File: config.mk
export PLATFORM = ihp-sg13g2
export DESIGN_NAME = lfsr_checker_win
export DESIGN_NICKNAME = d
export VERILOG_FILES = /design/src/rtl/lfsr_checker_win.sv
export SDC_FILE = /design/constraint.sdc
export NUM_CORES = 1
export LEC_CHECK = 0
export BUFFER_PORTS_ARGS = -buffer_cell sg13g2_buf_4
export CAP_MARGIN = 20
export CORE_AREA = 22 22 85 88
export DETAILED_ROUTE_END_ITERATION = 16
export DIE_AREA = 0 0 107 110
export PLACE_DENSITY = 0.4
export SYNTH_ARGS = -nofsm -noshare
export SYNTH_HDL_FRONTEND = slang
export SYNTH_SLANG_ARGS = --single-unit
File: constraint.sdc
create_clock -name clk -period 0.9 [get_ports clk]
set_input_delay 0 -clock clk [delete_from_list [all_inputs] [get_ports clk]]
set_output_delay 0 -clock clk [all_outputs]
set_load 0.02 [all_outputs]
File: src/rtl/lfsr_checker_win.sv
// lfsr_checker_win: loss-of-lock window for the PRBS checker.
// Counts accepted bits in windows of LOSS_WINDOW; errors inside one window
// are accumulated and a loss pulse is raised on the mismatching bit that
// brings the window count to LOSS_THRESH.
// Ports:
//   clk, reset - clock, asynchronous active-high reset
//   clear      - restart window and error count (checker entering SEED)
//   acc        - a bit was accepted while LOCKED
//   mis        - the accepted bit mismatched the expected bit
//   loss       - combinational pulse: this bit reaches the threshold
module lfsr_checker_win #(
  parameter int unsigned LOSS_WINDOW = 64,
  parameter int unsigned LOSS_THRESH = 4
) (
  input  logic clk,
  input  logic reset,
  input  logic clear,
  input  logic acc,
  input  logic mis,
  output logic loss
);

  localparam int unsigned WCW = $clog2(LOSS_WINDOW + 1);
  localparam int unsigned ECW = $clog2(LOSS_THRESH + 1);

  logic [WCW-1:0] wcnt_q, wcnt_d;
  logic [ECW-1:0] werr_q, werr_d;

  // Kept independent of clear: the FSM derives clear from loss.
  assign loss = acc && mis && (werr_q == ECW'(LOSS_THRESH - 1));

  always_comb begin
    wcnt_d = wcnt_q;
    werr_d = werr_q;
    if (clear) begin
      wcnt_d = '0;
      werr_d = '0;
    end else if (acc) begin
      if (mis) werr_d = werr_q + ECW'(1);
      if (wcnt_q == WCW'(LOSS_WINDOW - 1)) begin
        wcnt_d = '0;
        werr_d = '0;
      end else begin
        wcnt_d = wcnt_q + WCW'(1);
      end
    end
  end

  always_ff @(posedge clk or posedge reset) begin
    if (reset) begin
      wcnt_q <= '0;
      werr_q <= '0;
    end else begin
      wcnt_q <= wcnt_d;
      werr_q <= werr_d;
    end
  end

endmodule

==> results of run 1 <==
registers in the layout, indices dropped and copies added, names as in the netlist:
name and cells:
werr_q 3, wcnt_q 7
repair_timing:
| item | CTS | global route |
|---|---|---|
| hold endpoints to repair | 3 | 0 |
| setup buffers | 0 | 0 |
| hold buffers | 1 | 0 |
metrics by stage:
| stage | std cells | cell area (um2) | hold WS [ps] | utilization (%) |
|---|---|---|---|---|
| after global routing | 63 | 1040 | 4.69 | 25.6 |
| after floorplan | 53 | 929 | 126 | - |
| final | 63 | 1040 | 1.84 | 25.6 |
| after global placement | 59 | 992 | 154 | 24.6 |
| after detailed placement | 59 | 992 | 150 | 24.6 |
| after CTS | 63 | 1040 | 3.70 | 25.6 |
cell families after synthesis:
family                    count (synthesis)
and+or+nand+nor                          26
DFF                                      10
xor gates and xnor gates                  6
AOI/OAI and AO/OA                         4
buffers and inverters                     4
muxes                                     3
metal layers:
| metal | track usage (%) | vias up |
|---|---|---|
| Metal5 | 0 | - |
| Metal2 | 5.07 | 163 |
| Metal4 | 0 | 0 |
| Metal3 | 3.18 | 0 |
| Metal1 | - | 203 |
critical path: cells and delay by family (launching register included):
family	cells	cell delay (ps)
AO/OA/AOI/OAI	1	90
flip-flops	1	220
AND/OR/NAND/NOR	3	370
worst min-delay path by stage:
stage	start	cells after the start	endpoint	slack [ps]
5_1_grt	acc	2	wcnt_q[6]$_DFFE_PP0P_	5
6_report	acc	2	wcnt_q[6]$_DFFE_PP0P_	2
3_5_place_dp	clear	2	werr_q[1]$_DFFE_PP0P_	150
3_3_place_gp	clear	2	werr_q[1]$_DFFE_PP0P_	150
2_1_floorplan	mis	2	loss	130
4_1_cts	acc	2	wcnt_q[6]$_DFFE_PP0P_	4
report_power, final:
part | internal (mW) | switching [mW]
Sequential | 0.617 | 0.0114
Clock | 0.0664 | 0.0940
Combinational | 0.0323 | 0.0266
layout by cell type, fill, tap and decap left out:
master | netlist | routed
nor2b_1 | 4 | 4
xnor2_1 | 3 | 3
buf_2 | 0 | 3
a21oi_1 | 1 | 1
nand2b_1 | 1 | 1
nand2_1 | 3 | 3
buf_1 | 1 | 3
buf_4 | 0 | 5
a22oi_1 | 3 | 3
nor2_1 | 12 | 12
or3_1 | 1 | 1
nand3_1 | 4 | 4
mux2_1 | 3 | 3
nand4_1 | 1 | 1
dfrbpq_1 | 10 | 10
xor2_1 | 3 | 3
dlygate4sd3_1 | 0 | 1
inv_1 | 2 | 2
cell type report:
class / count / share of cell area [%]
timing repair buffer: 9 / 10.7
inverter: 2 / 1.05
multi-input combinational: 39 / 38.4
sequential: 10 / 47.3
clock buffer: 3 / 2.63
==> flow_metrics.env, run 1 <==
export IMPL_drt_metal2_wl_um=751
export IMPL_num_tap_cells=0
export IMPL_grt_pass1_vias=419
export IMPL_port_buffers=5
export IMPL_grt_start_max_net_pins=9
export IMPL_drv_cap=0
export IMPL_cts_tree="built"
export IMPL_avgRoutedWirePerCell_um=22.4
export IMPL_r2r_end="werr_q[2]$_DFFE_PP0P_"
export IMPL_drc=0
export IMPL_cp_max_fo=4
export IMPL_grt_pass1_wl_um=2390
export IMPL_slowest_stage="dfrbpq_1"
export IMPL_grt_use_total_pct=2.01
export IMPL_n_antenna_cell=0
export IMPL_synthesis_area_um2=929
export IMPL_slowest_delay_ps=220
export IMPL_multi_input_area_um2=397
export IMPL_setup_tns_ps=0
export IMPL_final_max_slew_violation_count=0
export IMPL_yosys_cell_types_count=16
export IMPL_core_um2=4040
export IMPL_synth_comb_area_leader="simple AND/OR/NAND/NOR gates"
export IMPL_die_h_um=110
export IMPL_cp_end_kind="flop"
export IMPL_synth_top_cell_area_share_pct=52.7
export IMPL_period_minus_slack_ps=797
export IMPL_dr_pass1_iters=2
export IMPL_r2r_start="wcnt_q[2]$_DFFE_PP0P_"
export IMPL_outcome="finished clean"
export IMPL_ir_worst_vdd_v=0.00368
export IMPL_finClkSkew_ps=5.51
export IMPL_rsz0062_at_grt="no"
export IMPL_fmax_mhz=1260
export IMPL_total_leakage_power_nw=189
export IMPL_crit_start="wcnt_q[2]$_DFFE_PP0P_"
export IMPL_wl_metal3_um=657
export IMPL_syn_area_per_cell_um2=17.5
export IMPL_synth_top_area_cell="dfrbpq_1"
export IMPL_yosys_warnings=1
export IMPL_synth_area_leaders="dfrbpq_1 (53%), nor2_1 (9.4%), mux2_1 (5.9%), xnor2_1 (4.7%), xor2_1 (4.7%)"
export IMPL_synth_simple_gate_area_share_pct=23.0
export IMPL_synthTopCellsByCount="nor2_1 (12), dfrbpq_1 (10), nand3_1 (4), nor2b_1 (4)"
export IMPL_cp_cell_sequence="nand3_1, or3_1, a22oi_1, nor2_1"
export IMPL_ys_ff_latch=10
export IMPL_worst_slew_pin_slew_ps=218
export IMPL_arrival_ps=850
export IMPL_cts_sinks=10
export IMPL_die_x_um=107
export IMPL_cts_buffers=3
export IMPL_synth_xor_area_share_pct=9.38
export IMPL_reg2reg_depth=4
export IMPL_required_ps=950
export IMPL_muxShareOfSynthArea_pct=5.86
export IMPL_via_per_inst=5.81
export IMPL_post_cts_resized=0
export IMPL_io_pin_count=6
export IMPL_seq_area_frac_synth_pct=52.7
export IMPL_hold_violations=0
export IMPL_hold_class="input pin to flop"
export IMPL_syn_inst=53
export IMPL_ys_flop_type="dfrbpq_1"
export IMPL_yosysMostFrequentCell="nor2_1"
export IMPL_start_util_pct=23.0
export IMPL_n_fill_cell=289
export IMPL_final_seq_area_um2=490
export IMPL_synth_compound_area_share_pct=4.48
export IMPL_slew_limit_headroom_pct=91.3
export IMPL_clk_path_buf_depth=2
export IMPL_vias=366
export IMPL_p_per_area_nw_per_um2=818
export IMPL_fanout_violations=0
export IMPL_p_total_uw=848
export IMPL_endpoint="werr_q[2]$_DFFE_PP0P_"
export IMPL_die_area_um2=11800
export IMPL_clk_pin_slew_ps=60
export IMPL_post_place_ws_ps=120
export IMPL_area_delta_synth_final_pct=11.5
export IMPL_fin_ws_ps=103
export IMPL_place_hpwl_um=1090
export IMPL_root_buffer="buf_2"
export IMPL_regToRegSetupSlack_ps=100
export IMPL_setup_viol_count_final=0
export IMPL_dr_max_layer_used="Metal3"
export IMPL_drive_above_1_share_pct=12.7
export IMPL_wl_um=1410
export IMPL_clkLatencyLatePin_ps=160
export IMPL_cp_start_kind="flop"
export IMPL_final_period_utilization_pct=88.5
export IMPL_metal4_length_um=0
export IMPL_grt_antenna_before_repair=0
export IMPL_synth_fp_nets=58
export IMPL_nNetsFinal=70
export IMPL_htreeDepth=1
export IMPL_overflow=0
export IMPL_crit_type="flop to flop"
export IMPL_num_rows=17
export IMPL_drtIter0Drc=5
export IMPL_place_gp_congestion=0.472
export IMPL_antenna_left=0
No activity file was read; power rests on OpenSTA's default activity.
==> run 2, diff against run 1 <==
--- a/config.mk
+++ b/config.mk
@@ -5,7 +5,7 @@
 export SDC_FILE = /design/constraint.sdc
 export NUM_CORES = 1
 export LEC_CHECK = 0
-export BUFFER_PORTS_ARGS = -buffer_cell sg13g2_buf_4
+export BUFFER_PORTS_ARGS = -buffer_cell sg13g2_buf_2
 export CAP_MARGIN = 20
 export CORE_AREA = 22 22 85 88
 export DETAILED_ROUTE_END_ITERATION = 16
==> run 2 against run 1 <==
Clock power decreased by 4%. Final area fell by 2.6%. Non-clock buffer count is the same. Wire length decreased by 4.4%. Sequential power about the same. Combinational power shrank 7.0%. Cell count unchanged. Clock-buffer cell count is the same. Maximum frequency up 1.1%. Register-to-register slack barely moved. Die area unchanged. Critical path type unchanged. Largest cell class unchanged.
==> flow_metrics.env, run 2 (same netlist as run 1, synthesis figures left out) <==
export IMPL_place_hpwl_um=1050
export IMPL_setup_tns_ps=0
export IMPL_arrival_ps=830
export IMPL_crit_type="flop to flop"
export IMPL_drc=0
export IMPL_grt_pass1_vias=399
export IMPL_drtIter0Drc=8
export IMPL_ir_worst_vdd_v=0.00286
export IMPL_slowest_delay_ps=220
export IMPL_fin_ws_ps=112
export IMPL_final_max_slew_violation_count=0
export IMPL_finClkSkew_ps=1.22
export IMPL_r2r_start="wcnt_q[2]$_DFFE_PP0P_"
export IMPL_total_leakage_power_nw=191
export IMPL_final_period_utilization_pct=87.6
export IMPL_via_per_inst=5.79
export IMPL_post_place_ws_ps=108
export IMPL_core_um2=4040
export IMPL_port_buffers=5
export IMPL_drv_cap=0
export IMPL_avgRoutedWirePerCell_um=21.4
export IMPL_drt_metal2_wl_um=724
export IMPL_hold_class="input pin to flop"
export IMPL_cp_start_kind="flop"
export IMPL_setup_viol_count_final=0
export IMPL_antenna_left=0
export IMPL_worstHoldPathCells=2
export IMPL_p_per_area_nw_per_um2=831
export IMPL_largest_register_ff_count=7
export IMPL_wl_um=1350
export IMPL_r2r_end="werr_q[1]$_DFFE_PP0P_"
export IMPL_io_pin_count=6
export IMPL_hold_violations=0
export IMPL_clk_pin_slew_ps=60
export IMPL_cts_tree="built"
export IMPL_num_rows=17
export IMPL_period_minus_slack_ps=788
export IMPL_cts_sinks=10
export IMPL_fanout_violations=0
export IMPL_outcome="finished clean"
export IMPL_cts_buffers=3
export IMPL_wl_metal3_um=599
export IMPL_metal4_length_um=23
export IMPL_slowest_stage="dfrbpq_1"
export IMPL_overflow=0
export IMPL_grt_start_max_net_pins=9
export IMPL_cts_hold_buf=1
export IMPL_drive_above_1_share_pct=12.7
export IMPL_regToRegSetupSlack_ps=110
export IMPL_whs_endpoint="wcnt_q[6]$_DFFE_PP0P_"
export IMPL_grt_pass1_wl_um=2230
export IMPL_cts_setup_buffers=0
export IMPL_top_regs="wcnt_q (7), werr_q (3)"
export IMPL_required_ps=950
export IMPL_layout_commonest_cell="nor2_1"
export IMPL_n_fill_cell=287
export IMPL_die_x_um=107
export IMPL_grt_use_total_pct=1.83
export IMPL_cp_max_fo=4
export IMPL_cp_cell_sequence="nand3_1, or3_1, a22oi_1, nor2_1"
export IMPL_post_cts_resized=0
export IMPL_grt_antenna_before_repair=0
export IMPL_critPathTopFamily="simple AND/OR/NAND/NOR gates"
export IMPL_min_from="acc"
export IMPL_regMostFlops="wcnt_q"
export IMPL_die_h_um=110
export IMPL_clk_path_buf_depth=2
export IMPL_root_buffer="buf_2"
export IMPL_num_tap_cells=0
export IMPL_worst_slew_pin_slew_ps=188
export IMPL_crit_buf_inv=0
export IMPL_nNetsFinal=70
export IMPL_slew_limit_headroom_pct=92.5
export IMPL_fmax_mhz=1270
export IMPL_dr_pass1_iters=3
export IMPL_die_area_um2=11800
export IMPL_area_delta_synth_final_pct=8.59
export IMPL_start_util_pct=23.0
export IMPL_place_gp_congestion=0.472
export IMPL_clkLatencyLatePin_ps=160
export IMPL_reg2reg_depth=4
export IMPL_htreeDepth=1
export IMPL_rsz0062_at_grt="no"
export IMPL_most_common_layout_cells="nor2_1 (12), dfrbpq_1 (10), buf_2 (8), nand3_1 (4), nor2b_1 (4)"
export IMPL_n_antenna_cell=0
export IMPL_vias=365
export IMPL_cp_end_kind="flop"
==> run 2: cell types whose count changed in the layout (fill, tap and decap cells not counted) <==
| cell | delta |
|---|---|
| buf_2 | +5 |
| buf_4 | -5 |
==> run 2: worst register-to-register path, stage delays in order, from the launching register on <==
cell      delay [ps]
dfrbpq_1         220
nand3_1          120
or3_1            200
a22oi_1          100
nor2_1            40
==> run 2: through the flow <==
step	hold WS, ps	utilization (%)	instances	power (mW)	area, um2
2_1_floorplan	126	-	53	0.677	929
3_3_place_gp	156	23.9	59	0.692	965
3_5_place_dp	159	23.9	59	0.691	965
4_1_cts	40.2	25.0	63	0.848	1010
5_1_grt	45.8	25.0	63	0.871	1010
6_report	46.0	25.0	63	0.838	1010
==> run 2: area by class of cell <==
type | instances | area (um2) | share of cell area, %
clock buffer | 3 | 27.2 | 2.70
timing repair buffer | 9 | 83.5 | 8.27
sequential | 10 | 490 | 48.6
inverter | 2 | 10.9 | 1.08
multi-input combinational | 39 | 397 | 39.4
==> run 2: report_power, final <==
part	internal [mW]	switching (mW)	total (mW)
sequential	0.617	0.0110	0.628
clock	0.0663	0.0885	0.155
combinational	0.0285	0.0264	0.0548
==> run 2: worst max path at each step <==
stage                                startpoint               endpoint  slack [ps]  cells after the start
after floorplan           wcnt_q[2]$_DFFE_PP0P_  werr_q[0]$_DFFE_PP0P_         180                      4
after global placement    wcnt_q[0]$_DFFE_PP0P_  wcnt_q[5]$_DFFE_PP0P_         130                      4
after detailed placement  wcnt_q[2]$_DFFE_PP0P_  werr_q[1]$_DFFE_PP0P_         110                      4
after CTS                 wcnt_q[2]$_DFFE_PP0P_  werr_q[1]$_DFFE_PP0P_         100                      4
after global routing      wcnt_q[2]$_DFFE_PP0P_  werr_q[1]$_DFFE_PP0P_          40                      4
final                     wcnt_q[2]$_DFFE_PP0P_  werr_q[1]$_DFFE_PP0P_         110                      4
==> run 2: metal layers <==
metal   share of wire [%]  track usage [%]  vias to the layer above
Metal1                  -                -                      205
Metal4                1.7                0                        0
Metal2                 54             4.78                      155
Metal3                 44             2.77                        5
Metal5                  0                0                        -
